## src/rtl/bus_arbiter4.sv

```systemverilog
// bus_arbiter4 -- four-way round-robin owner of the shared 16-bit write-back bus.
// Grants one requester at a time, registers its data onto O for every beat it
// drives, and inserts one idle turnaround cycle between owners.
// Optional feature: define ARB_BURST_LIMIT_EN to force a release after
// MAX_BURST beats. When undefined, the owner holds the bus until it drops req.
module bus_arbiter4 #(
    parameter int MAX_BURST = 8
) (
    input  logic        CLK,
    input  logic        Reset,
    input  logic [3:0]  req,
    input  logic [15:0] A,
    input  logic [15:0] B,
    input  logic [15:0] C,
    input  logic [15:0] D,
    output logic [3:0]  gnt,
    output logic [1:0]  S,
    output logic [15:0] O,
    output logic        valid,
    output logic        busy
);

    localparam logic [0:0] ST_IDLE = 1'b0;
    localparam logic [0:0] ST_OWN  = 1'b1;

    localparam logic [7:0] MAX_BURST_C = 8'(MAX_BURST);

    logic [0:0]  r_state;
    logic [3:0]  r_gnt;
    logic [1:0]  r_sel;
    logic [1:0]  r_last;
    logic [15:0] r_out;
    logic        r_valid;
    logic [7:0]  r_cnt;

    logic [1:0]  w_p1, w_p2, w_p3;
    logic [1:0]  w_next;
    logic        w_any;
    logic        w_beat;
    logic        w_cap_hit;
    logic        w_limit;
    logic [15:0] w_mux;

    // Round-robin search: first requester after the previous owner, previous owner last.
    // NOTE: every always_comb output gets a default first so no path leaves it unassigned (no latch).
    always_comb begin
        w_p1   = r_last + 2'd1;
        w_p2   = r_last + 2'd2;
        w_p3   = r_last + 2'd3;
        w_next = r_last;
        if (req[w_p1])      w_next = w_p1;
        else if (req[w_p2]) w_next = w_p2;
        else if (req[w_p3]) w_next = w_p3;
        w_any = |req;
    end

    // Datapath mux driven by the registered select, so O never depends on inputs combinationally.
    always_comb begin
        w_mux = A;
        case (r_sel)
            2'd0:    w_mux = A;
            2'd1:    w_mux = B;
            2'd2:    w_mux = C;
            default: w_mux = D;
        endcase
    end

    // Beat qualification and the optional burst cap on the beat completing this edge.
    always_comb begin
        w_beat    = req[r_sel];
        w_cap_hit = ((r_cnt + 8'd1) == MAX_BURST_C);
`ifdef ARB_BURST_LIMIT_EN
        w_limit   = w_cap_hit;
`else
        // Counter still runs, but the cap is compiled out.
        w_limit   = 1'b0 && w_cap_hit;
`endif
    end

    // Ownership state machine with synchronous reset.
    // NOTE: sequential state uses non-blocking assignments so every register samples pre-edge values.
    always_ff @(posedge CLK) begin
        if (Reset) begin
            r_state <= ST_IDLE;
            r_gnt   <= 4'b0000;
            r_sel   <= 2'd0;
            r_last  <= 2'd3;
            r_out   <= 16'h0000;
            r_valid <= 1'b0;
            r_cnt   <= 8'd0;
        end else begin
            case (r_state)
                ST_IDLE: begin
                    r_valid <= 1'b0;
                    if (w_any) begin
                        r_state <= ST_OWN;
                        r_gnt   <= 4'b0001 << w_next;
                        r_sel   <= w_next;
                        r_last  <= w_next;
                    end
                end
                ST_OWN: begin
                    if (w_beat) begin
                        r_out   <= w_mux;
                        r_valid <= 1'b1;
                        if (w_limit) begin
                            r_state <= ST_IDLE;
                            r_gnt   <= 4'b0000;
                            r_cnt   <= 8'd0;
                        end else begin
                            r_cnt   <= r_cnt + 8'd1;
                        end
                    end else begin
                        // Owner dropped req: release without counting a beat.
                        r_valid <= 1'b0;
                        r_state <= ST_IDLE;
                        r_gnt   <= 4'b0000;
                        r_cnt   <= 8'd0;
                    end
                end
                default: begin
                    r_state <= ST_IDLE;
                    r_gnt   <= 4'b0000;
                    r_valid <= 1'b0;
                    r_cnt   <= 8'd0;
                end
            endcase
        end
    end

    assign gnt   = r_gnt;
    assign S     = r_sel;
    assign O     = r_out;
    assign valid = r_valid;
    assign busy  = (r_state == ST_OWN);

endmodule

```

## config.mk

```make
export PLATFORM = ihp-sg13g2
export DESIGN_NAME = bus_arbiter4
export DESIGN_NICKNAME = d
export VERILOG_FILES = /design/src/rtl/bus_arbiter4.sv
export SDC_FILE = /design/constraint.sdc
export NUM_CORES = 1
export LEC_CHECK = 0
export ABC_AREA = 1
export BUFFER_PORTS_ARGS = -buffer_cell sg13g2_buf_2
export CORE_UTILIZATION = 51
export DETAILED_ROUTE_END_ITERATION = 7
export GPL_TIMING_DRIVEN = 0
export PLACE_DENSITY = 0.92
export SYNTH_ARGS = -nofsm -noshare
export SYNTH_HDL_FRONTEND = slang
export SYNTH_SLANG_ARGS = --single-unit
```

## constraint.sdc

```tcl
create_clock -name CLK -period 1.64 [get_ports CLK]
set_input_delay 0 -clock CLK [delete_from_list [all_inputs] [get_ports CLK]]
set_output_delay 0 -clock CLK [all_outputs]
set_load 0.1 [all_outputs]
```

# Word level (Yosys, flattened, before mapping)
# Cells that the tools add are included.
word_totals:
  elab_cells: 43
  reg_bits: 26
  output_inout_bits: 24
  inputBits: 70
op_classes:
  n_lt_le_gt_ge: 4
  n_shift: 1
  bitwise_logic: 1
  n_reduce_logical: 5
  mux: 19
  n_addsub: 3
  n_eq_ne: 4
ops:
  columns: ["cell", "n"]
  rows:
  - ["$pmux 16 s3", 1]
  - ["$lt 2x3->1 const B", 4]
  - ["$bmux 1 s2", 4]
  - ["$mux 4", 2]
  - ["$pmux 4 s2", 1]
  - ["$mux 1", 6]
  - ["$mux 2", 3]
  - ["$reduce_and 2->1", 3]
  - ["$add 2x2->2 const B", 2]
  - ["$ne 2x2->1 const B", 2]
  - ["$pmux 1 s2", 2]
  - ["$reduce_or 4->1", 1]
  - ["$shl 1x2->4 const A", 1]
  - ["$add 2x1->2 const B", 1]
  - ["$eq 2x1->1 const B", 1]
  - ["$eq 2x2->1 const B", 1]
  - ["$logic_not 2->1", 1]
  - ["$not 1->1", 1]

# Logic depth before layout (Yosys ltp)
# Gate-level depths: netlist of the first run.
depth:
  ltp_word: 9
  mapped_depth: 11
  ltp_nobuf: 11

# Worst setup path after synthesis of the first run
# OpenSTA, ideal clock, no wires.
synth_timing:
  kind: "register to register"
  startpoint: "reg r_sel[1], in the netlist S[1]"
  endpoint: "reg r_gnt[0], in the netlist gnt[0]"
  period_less_slack_ns: 1.320
  required_ns: 1.515
  t_arrival_ns: 1.195
  stages_incl_launch_ff: 11
  setup_time_ns: 0.125
  path_slack_ns: 0.320
  n_path_buf: 0
  path_cell_list: "dfrbpq_1 > inv_1 > nand2_1 > nor2_1 > nor2_1 > nand2_1 > nand2_2 > nand2_2 > a21oi_2 > nand3_1 > a21oi_1"
synth_between:
  elab_chain_len: 4
synth_lines:
  columns: ["element", "line", "rtl"]
  rows:
  - ["start, declared", "30", "logic [1:0] r_sel;"]
  - ["start signal, assigned", "98", "r_sel <= w_next;"]
  - ["$bmux 1 s2", "70", "w_beat = req[r_sel];"]
  - ["$mux 1 (not written as such)", "70", null]
  - ["$ne 2x2->1 (no source line)", null, null]
  - ["$reduce_and 2->1 (no source line)", null, null]
  - ["end signal, assigned", "97", "r_gnt <= 4'b0001 << w_next;"]
  - ["end, declared", "29", "logic [3:0] r_gnt;"]
# No other way between the ends. The select of a mux whose other input is x is not followed.
# A chain may end at the register's enable or synchronous reset.

# Final worst setup path of the first run
layout_timing:
  startpoint: "reg r_last[0]"
  endpoint: "reg r_gnt[0], in the netlist gnt[0]"
layout_between:
  elab_chain_len: 9
  word_cells_on_any_way: 15
  classes_between: "add/sub (3); shift (1); mux (11)"
layout_lines:
  columns: ["element", "line", "rtl"]
  rows:
  - ["start, declared", "31", "logic [1:0] r_last;"]
  - ["start signal, assigned", "99", "r_last <= w_next;"]
  - ["$add 2x2->2", "49", "w_p3 = r_last + 2'd3;"]
  - ["$bmux 1 s2", "53", "else if (req[w_p3]) w_next = w_p3;"]
  - ["$mux 1 (not written as such)", "53", null]
  - ["$mux 2", "53", null]
  - ["$mux 2", "52", "else if (req[w_p2]) w_next = w_p2;"]
  - ["$mux 2 (*)", "51", "if (req[w_p1]) w_next = w_p1;"]
  - ["$shl 1x2->4 (*)", "97", null]
  - ["$mux 4 (*)", "95", "if (w_any) begin"]
  - ["$pmux 4 s2 (*)", "92", "case (r_state)"]
# Every way passes the cells marked *; elsewhere a longest branch is shown, timed or not. The select of a mux whose other input is x is not followed.

==> metrics.md, run 1 <==
| Metric | Value |
|---|---|
| Via count | `about 1900` |
| Launch point of the worst reg-to-reg path | `r_last[0]` |
| Average wire per cell in the routed design | `between 20 and 25 microns` |
| Number of instances in the synthesized netlist | `213` |
| Number of I/O port buffers | `92` |
| Placed cells | `340` |
| Static leakage power | `between 100 and 150 nW` |
| Crit-path max cell delay | `270 ps` |
| Routability congestion estimate from global placement | `approximately 0.57` |
| Overflow after GRT | `0` |
| Total power density per cell area | `582 nW/um^2` |
| Clock sink count | `26` |
| Number of well-tap cells placed | `0` |
| R2r setup slk | `200 ps` |
| Unique cell type count in the Yosys netlist | `20` |
| Critical path data required time | `1710 ps` |
| DR pass1 iterations | `4` |
| Kind of launch point of the worst setup path | `flip-flop` |
| Area growth syn-to-layout | `39.9%` |
| Worst-Margin Slew | `226 ps` |
| Number of H-tree branching levels | `2` |
| Vias in the first global route | `1971` |
| Hold-fix buffers at CTS | `0` |
| Vias per Instance | `~5.6` |
| Initial core utilization | `roughly 54%` |
| Inserted Clock Buffers | `5` |
| Status | `finished clean` |
| Cell area reported after detailed placement | `slightly above 4000 sq um` |
| Number of setup violations in the final report | `0` |
| Metal3 layer wire length in the routed design | `3.38 mm` |
| Die outline height | `111 microns` |
| Final worst clock skew | `~7.7 ps` |
| Post-CTS sizing | `0` |
| Post-synth design cell area | `between 2000 and 3000 sq um` |
| Flip-flop and latch count after synthesis | `26` |
| Setup TNS | `0 ps` |
| Multi-input gate area in the final layout | `approximately 1400 sq um` |
| Number of max-fanout violations in the final report | `0` |
| Hold Path End | `S[0]` |
| Category of the critical setup timing path | `reg -> reg` |
| Later-pin clock latency in the skew report | `200 ps` |
| Number of antenna-violating nets in the routed design | `0` |
| Critical-path cell with the highest stage delay | `sg13g2_dfrbpq_1` |
| Maximum root-to-sink buffer count | `2` |
| DRC violations left | `0` |
| Most frequent standard cell in the layout excluding fill and tap cells | `sg13g2_buf_2` |
| Max rail drop VDD | `roughly 0.013 V` |
| Peak fanout along the critical path | `8` |
| Hold Path Cell Cnt | `2` |
| Metal2 Wirelength | `4.69 mm` |
| Routed length on Metal4 | `584 microns` |
| Count of buffers added by post-CTS timing repair for setup | `0` |
| Final Max Tran Viols | `0` |
| Antenna diode count | `0` |
| Initial antenna violation count | `0` |
| Die Footprint | `12300 sq um` |
| HP Start | `Reset` |
| Worst-case headroom to the max-slew limit | `91.0%` |
| Data arrival time of the critical path | `1520 ps` |
| Final net count | `417` |
| RR Endpoint | `gnt[0]` |
| Final instance count without filler cells | `347` |
| Core Footprint | `5410 sq um` |
| Maximum number of pins on one net before global-route repair | `9` |
| Std cell rows | `19` |
| Average cell area after synthesis | `13.8 sq um` |
| Total Power Consumption | `approximately 2.4 mW` |
| DRC violation total after the first TritonRoute iteration | `around 110` |
| Type of destination of the critical path | `flip-flop` |
| Share of post-route cells with drive strength above 1 | `34.3%` |
| Final Worst Setup Slack | `199 ps` |
| Clk Tree Root Cell | `sg13g2_buf_4` |
| Cell area after layout | `4110 sq um` |
| Total number of yosys warnings | `1` |
| Max_cap viols | `0` |
| Clock Pin Slew Worst Setup and Hold Paths | `roughly 50 ps` |
| GRT Overall Usage | `a little under a tenth` |
| Number of cells traversed by the worst register-to-register path | `9` |
| Post-DP HPWL | `7.28 mm` |
| Post-layout min period | `1440 ps` |
| Post-route clock period utilization | `about 88%` |
| Register area share after synthesis | `43.4%` |
| Sequence of cells on the critical path | `buf_16 -> buf_1 -> xnor2_1 -> nor2_2 -> nor2b_1 -> nand2_2 -> a21oi_2 -> nand3_1 -> a21oi_1` |
| RSZ-0062 raised after global routing | `false` |
| Io pins | `94` |
| Filler Cells Inserted | `251` |
| Overall die width | `111 microns` |
| Leading cell types in the layout, fill and taps excluded | `sg13g2_buf_2 (98), sg13g2_a21oi_1 (41), sg13g2_nand2_1 (33)` |
| Hold Vio Cnt, Final | `0` |
| Global-route wire length before repair | `12.8 mm` |
| Total area of sequential cells | `between 1000 and 1500 sq um` |
| TritonCTS clock tree | `done` |
| Hold crit path type | `in -> reg` |
| Total wire length | `between 8 and 9 mm` |
| Post-Place Setup Slack | `267 ps` |
| Highest achievable clock rate | `694 MHz` |
## registers in the layout, summed over array words and instances, names as in the netlist
signal / cells
O: 16
valid: 1
r_last: 2
busy: 1
S: 2
gnt: 4
## stage by stage
step	hold WS (ps)	util (%)
2_1_floorplan	190	-
3_3_place_gp	225	73.0
3_5_place_dp	239	74.4
4_1_cts	25.8	75.9
5_1_grt	30.4	75.9
6_report	31.3	75.9
## area by class of cell
cell class / instances / area share (%)
Buffer: 11 / 3.13
Clock buffer: 5 / 1.77
Clock inverter: 2 / 0.265
Inverter: 14 / 1.90
Multi-Input combinational cell: 161 / 35.3
Sequential cell: 26 / 31.0
Tie cell: 26 / 4.59
Timing Repair Buffer: 102 / 22.1
## Yosys cell counts (all sizes together)
library cell   n  area (sq um)
nand2         43           348
xor2           1          14.5
dfrbpq        26          1270
o21ai          1          9.07
xnor2          1          14.5
inv           14          78.0
nor4           1          10.9
a22oi         32           347
nor2          31           236
nand3          7          63.5
tiehi          1          7.26
nor2b          2          18.1
a21oi         42           386
buf           11           129
## power breakdown
group	switching (mW)	internal, mW
logic	0.765	0.311
clock network	0.149	0.117
registers	0.0529	0.998
## worst max path at each step
stage / from / endpoint / slack, ps / cells after the start
after floorplan: S[1] / gnt[0] / 320 / 10
after global placement: r_last[0] / gnt[3] / 540 / 10
after detailed placement: r_last[0] / gnt[0] / 270 / 9
after CTS: r_last[0] / gnt[0] / 240 / 9
after global routing: r_last[0] / gnt[3] / 110 / 11
final: r_last[0] / gnt[0] / 200 / 9
## layer usage
layer	vias to the layer above	GRT usage (%)	share of wire [%]
Metal5	-	0	0
Metal4	0	0.471	6.8
Metal3	86	13.7	39
Metal2	855	25.7	54
Metal1	1002	-	-
## kinds of logic after synthesis
| logic type | after synthesis | synth area share, % |
|---|---|---|
| XOR/XNOR | 2 | 0.989 |
| other | 1 | 0.247 |
| flip-flops | 26 | 43.4 |
| AND/OR/NAND/NOR | 84 | 23.0 |
| AO/OA/AOI/OAI | 75 | 25.3 |
| buffers and inverters | 25 | 7.04 |
## critical path, delay by kind of cell (launching register included)
family | cells | cell delay, ps
xor gates and xnor gates | 1 | 190
DFF | 1 | 270
and+or+nand+nor | 4 | 380
buffers and inverters | 2 | 290
AOI/OAI and AO/OA | 2 | 180
(Power assumes the default switching activity.)
==> run 2, diff against run 1 <==
Settings changed: CORE_ASPECT_RATIO set to 1.75, CORE_UTILIZATION 51 to 43, PLACE_DENSITY 0.92 to 0.83.
Clock period 1.64 ns to 1.3 ns, I/O delays scaled along.
==> run 2 against run 1 <==
Compared with the run above: count of clock-buffer cells in the layout increased by 1; sequential share of layout area decreased by 0.46 points; die area increased by 14%; core utilization decreased by 12 points; first-iteration DRC count increased by 76%; via count increased by 3.1%; largest power group unchanged.
==> metrics.md, run 2 (synthesized netlist as in run 1, its figures left out) <==
| Metric | Value |
|---|---|
| Number of cells traversed by the worst register-to-register path | `9` |
| DRC violations left | `0` |
| Maximum number of pins on one net before global-route repair | `9` |
| Routability congestion estimate from global placement | `0.489` |
| Worst-Margin Slew | `approximately 250 ps` |
| Placed cells | `340` |
| Hold crit path type | `in -> reg` |
| Io pins | `94` |
| Worst-case headroom to the max-slew limit | `90.1%` |
| Static leakage power | `168 nW` |
| Hold Path End | `gnt[0]` |
| Maximum root-to-sink buffer count | `2` |
| Overflow after GRT | `0` |
| Launch point of the worst reg-to-reg path | `S[1]` |
| Final core utilization | `63.9%` |
| Routed length on Metal4 | `roughly 380 microns` |
| Crit-path max cell delay | `210 ps` |
| Final worst clock skew | `4.26 ps` |
| Die outline height | `144 microns` |
| Overall die width | `about 97 microns` |
| Post-layout min period | `1200 ps` |
| Hold Path Cell Cnt | `2` |
| Area growth syn-to-layout | `42.6%` |
| Category of the critical setup timing path | `reg -> reg` |
| Vias in the first global route | `between 1500 and 2000` |
| Core Footprint | `between 6000 and 7000 sq um` |
| Die Footprint | `14100 sq um` |
| Kind of launch point of the worst setup path | `flip-flop` |
| Status | `finished clean` |
| Sequence of cells on the critical path | `inv_1 -> nand2_1 -> inv_1 -> buf_2 -> buf_2 -> a22oi_1 -> a21oi_2 -> a21oi_1 -> nor2_1` |
| TritonCTS clock tree | `done` |
| Post-DP HPWL | `7.48 mm` |
| Clock sink count | `26` |
| Uppermost layer routed | `Metal5` |
| Most frequent standard cell in the layout excluding fill and tap cells | `sg13g2_buf_2` |
| Final net count | `422` |
| HP Start | `Reset` |
| Buffer and inverter count on the worst path | `4` |
| Final Max Tran Viols | `0` |
| Antenna diode count | `0` |
| Initial core utilization | `between 40 and 50%` |
| Average wire per cell in the routed design | `24.9 microns` |
| Std cell rows | `28` |
| Share of post-route cells with drive strength above 1 | `37.4%` |
| Number of H-tree branching levels | `2` |
| Number of setup violations in the final report | `0` |
| Critical path data required time | `1380 ps` |
| Inserted Clock Buffers | `5` |
| Final instance count without filler cells | `353` |
| Highest achievable clock rate | `836 MHz` |
| Initial antenna violation count | `0` |
| Type of destination of the critical path | `flip-flop` |
| Number of I/O port buffers | `~90` |
| RSZ-0062 raised after global routing | `false` |
| Data arrival time of the critical path | `around 1300 ps` |
| Critical-path cell with the highest stage delay | `sg13g2_dfrbpq_2` |
| Hold Vio Cnt, Final | `0` |
| Via count | `2004` |
| RR Endpoint | `O[8]` |
| Number of antenna-violating nets in the routed design | `0` |
| Total wire length | `around 9 mm` |
| Metal2 Wirelength | `5.26 mm` |
| Vias per Instance | `5.68` |
| Clock Pin Slew Worst Setup and Hold Paths | `50 ps` |
| Total power density per cell area | `731 nW/um^2` |
| GRT Overall Usage | `roughly 8.5%` |
| DR pass1 iterations | `4` |
| Post-route clock period utilization | `92.0%` |
| Metal3 layer wire length in the routed design | `roughly 3.2 mm` |
| Max reg flops | `16` |
| Max_cap viols | `0` |
| Max rail drop VDD | `0.00786 V` |
| Peak fanout along the critical path | `8` |
| Later-pin clock latency in the skew report | `200 ps` |
| Leading cell types in the layout, fill and taps excluded | `sg13g2_buf_2 (104), sg13g2_a21oi_1 (39), sg13g2_nand2_1 (33)` |
| CP delay by family, top | `buffers and inverters` |
| R2r setup slk | `100 ps` |
| DRC violation total after the first TritonRoute iteration | `approximately 190` |
| Clk Tree Root Cell | `sg13g2_buf_4` |
| Number of well-tap cells placed | `0` |
| Number of max-fanout violations in the final report | `0` |
| Global-route wire length before repair | `12.8 mm` |
[run 2: how the worst max path moves through the flow]
stage	slack (ps)	cells past startpoint	to	startpoint
3_5_place_dp	-60	11	gnt[1]	r_last[0]
6_report	100	9	O[8]	S[1]
2_1_floorplan	150	6	gnt[0]	busy
3_3_place_gp	170	9	O[8]	S[1]
5_1_grt	7	9	O[8]	S[1]
4_1_cts	10	11	O[11]	S[1]
[run 2: routing by layer]
layer / track usage (%) / vias to the layer above
Metal4: 0 / 2
Metal2: 25.6 / 915
Metal1: - / 1012
Metal3: 10.3 / 75
Metal5: 0 / -
[run 2: final cells by class]
cell class | count | area (sq um)
Sequential cell | 26 | 1280
Multi-Input combinational cell | 161 | 1460
Tie cell | 26 | 189
Fill cell | 377 | 2360
Inverter | 14 | 79.8
Buffer | 11 | 129
Clock buffer | 6 | 79.8
Clock inverter | 2 | 10.9
Timing Repair Buffer | 107 | 962
[run 2: report_power, final]
part,total [mW],internal [mW],switching (mW)
clock network,0.341,0.156,0.185
registers,1.33,1.26,0.0646
logic,1.39,0.420,0.971
[run 2: stage by stage]
stage	cell area [sq um]	worst slack (ps)	power [mW]	setup TNS, ps	hold WS, ps
6_report	4190	105	3.06	0	38.6
5_1_grt	4190	6.95	3.21	0	62.5
4_1_cts	4120	10.9	3.02	0	35.9
3_5_place_dp	4030	-56.9	2.68	-214	251
3_3_place_gp	3960	165	2.62	0	252
2_1_floorplan	3120	151	2.32	0	190
[run 2: timing repair]
action / in CTS / in global routing
hold buffers: 0 / 0
setup endpoints to repair: 6 / 21
gates resized for setup: 1 / 11
setup buffers: 0 / 5
pin swaps: 0 / 0
==> run 3, diff against run 2 <==
Settings changed: CELL_PAD_IN_SITES_DETAIL_PLACEMENT set to 1, CELL_PAD_IN_SITES_GLOBAL_PLACEMENT set to 1, CORE_UTILIZATION 43 to 31.
==> run 3 against run 2 <==
Compared with the run above: first-iteration DRC count fell by 32%; core utilization decreased by 17 points; via count shrank 1.9%; count of clock-buffer cells in the layout unchanged; global-route usage is 1.1 points lower; combinational power increased by 6%.
==> metrics.md, run 3 (synthesized netlist as in run 1, its figures left out) <==
| Metric | Value |
|---|---|
| Kind of launch point of the worst setup path | `flip-flop` |
| Clock Pin Slew Worst Setup and Hold Paths | `about 50 ps` |
| Total power density per cell area | `about 730 nW/um^2` |
| Die Footprint | `17800 sq um` |
| Final net count | `428` |
| Number of well-tap cells placed | `0` |
| Antenna diode count | `0` |
| Number of I/O port buffers | `92` |
| Metal2 Wirelength | `~6.2 mm` |
| Global Route Metal4 Usage | `0%` |
| Clk Tree Root Cell | `sg13g2_buf_4` |
| Maximum root-to-sink buffer count | `2` |
| Share of post-route cells with drive strength above 1 | `39.0%` |
| GRT Overall Usage | `7.40%` |
| Peak-usage layer in the global routing report | `Metal2` |
| Vias per Instance | `5.48` |
| Worst-Margin Slew | `between 200 and 300 ps` |
| Filler Cells Inserted | `722` |
| Peak fanout along the critical path | `8` |
| Initial antenna violation count | `0` |
| Post-DP HPWL | `8.18 mm` |
| Via count | `~2000` |
| Metal3 layer wire length in the routed design | `roughly 3.1 mm` |
| Clock sink count | `26` |
| Hold-fix buffers at CTS | `0` |
| Multi-input gate area in the final layout | `1470 sq um` |
| Status | `finished clean` |
| Area growth syn-to-layout | `45.4%` |
| Max_cap viols | `0` |
| Global-route wire length before repair | `14.2 mm` |
| Core Footprint | `9100 sq um` |
| Final core utilization | `a little under half` |
| Hold Vio Cnt, Final | `0` |
| Category of the critical setup timing path | `reg -> reg` |
| Inserted Clock Buffers | `5` |
| Static leakage power | `283 nW` |
| TritonCTS clock tree | `done` |
| Critical-path cell with the highest stage delay | `sg13g2_dfrbpq_2` |
| Maximum number of pins on one net before global-route repair | `9` |
| Number of H-tree branching levels | `2` |
| Io pins | `94` |
| Crit-path most repeated cell | `sg13g2_a21oi_1` |
| Max rail drop VDD | `0.00646 V` |
| Overall die width | `roughly 110 microns` |
| Vias in the first global route | `1994` |
| Total Power Consumption | `3.14 mW` |
| Data arrival time of the critical path | `1250 ps` |
| Type of destination of the critical path | `flip-flop` |
| Post-layout min period | `1180 ps` |
| Crit-path max cell delay | `220 ps` |
| Average wire per cell in the routed design | `26.9 microns` |
| Total area of sequential cells | `1280 sq um` |
| Metal2 Track Usage GR | `23.7%` |
| Post-route clock period utilization | `90.9%` |
| Sequence of cells on the critical path | `nand2_1 -> inv_2 -> buf_1 -> buf_2 -> a22oi_1 -> a21oi_1 -> a21oi_1 -> nor2_1` |
| DRC violations left | `0` |
| Leading cell types in the layout, fill and taps excluded | `sg13g2_buf_2 (104), sg13g2_a21oi_1 (40), sg13g2_a22oi_1 (32)` |
| Overflow after GRT | `0` |
| Initial core utilization | `approximately 32%` |
| Std cell rows | `33` |
| Die outline height | `164 microns` |
| Later-pin clock latency in the skew report | `200 ps` |
| Number of max-fanout violations in the final report | `0` |
| Number of antenna-violating nets in the routed design | `0` |
| Hold crit path type | `in -> reg` |
| Highest achievable clock rate | `approximately 850 MHz` |
| Worst-case headroom to the max-slew limit | `89.1%` |
| Metal3 Usage GRT | `8.28%` |
| Routability congestion estimate from global placement | `0.542` |
| Routed length on Metal4 | `357 microns` |
| Max reg flops | `16` |
| Total wire length | `a little under 10 mm` |
| Number of setup violations in the final report | `0` |
| DRC violation total after the first TritonRoute iteration | `127` |
| DR pass1 iterations | `4` |
| Most frequent standard cell in the layout excluding fill and tap cells | `sg13g2_buf_2` |
| Critical path data required time | `roughly 1400 ps` |
| Final Max Tran Viols | `0` |
| Final worst clock skew | `1.16 ps` |
==> run 3: cell types whose count changed in the layout (fill, tap and decap cells not counted) <==
cell            delta
sg13g2_inv_1       -3
sg13g2_a21oi_1     +1
sg13g2_nand2_1     -4
sg13g2_buf_4       +1
sg13g2_buf_1       +4
sg13g2_buf_8       +1
sg13g2_inv_2       +3
sg13g2_nand2_2     +4
sg13g2_a21oi_2     -1
==> run 3: critical path: cells and delay by family (launching register included) <==
| family | cells | cell delay, ps |
|---|---|---|
| AOI/OAI and AO/OA | 3 | 240 |
| buffers and inverters | 3 | 430 |
| DFF | 1 | 220 |
| and+or+nand+nor | 2 | 170 |
==> run 3: layer usage <==
| metal | part of all wire (%) | vias up |
|---|---|---|
| Metal3 | 32 | 52 |
| Metal2 | 64 | 890 |
| Metal1 | - | 1024 |
| Metal5 | 0 | - |
| Metal4 | 3.7 | 0 |
==> run 3: layout make-up <==
cell class,instances,share of cell area (%)
timing repair buffer,113,24.1
buffer,11,3.02
inverter,14,2.00
clock inverter,2,0.255
clock buffer,6,1.87
tie,26,4.42
sequential,26,29.9
multi-input combinational,161,34.4
==> run 3: path summary, 6_finish.rpt <==
check	slack (ps)	start	cells past startpoint	end
worst max register to register	120	S[1]	8	O[15]
worst min-delay path	40	Reset	2	S[0]
worst max-delay path	120	S[1]	8	O[15]
worst min register to register	300	gnt[1]	2	gnt[1]
==> run 3: timing repair <==
action / in CTS / in global routing
pin swaps: 0 / 4
setup buffers: 0 / 11
endpoints found under the setup margin: 12 / 21
cloned: 0 / 0
resized for setup: 6 / 17
==> run 3: metrics by stage <==
| step | setup slack, ps | setup TNS, ps | area (sq um) | hold slack, ps | cells |
|---|---|---|---|---|---|
| after CTS | 9.78 | 0 | 4130 | 44.6 | 348 |
| after global placement | 145 | 0 | 3960 | 254 | 330 |
| after floorplan | 151 | 0 | 3120 | 190 | 238 |
| final | 118 | 0 | 4270 | 42.3 | 359 |
| after global routing | -4.28 | -4.28 | 4270 | 51.5 | 359 |
| after detailed placement | -75.3 | -279 | 4030 | 257 | 340 |
==> run 3: where the power goes <==
group	switching [mW]	internal [mW]	total, mW
Clock	0.183	0.156	0.339
Combinational	1.01	0.456	1.47
Sequential	0.0618	1.26	1.33
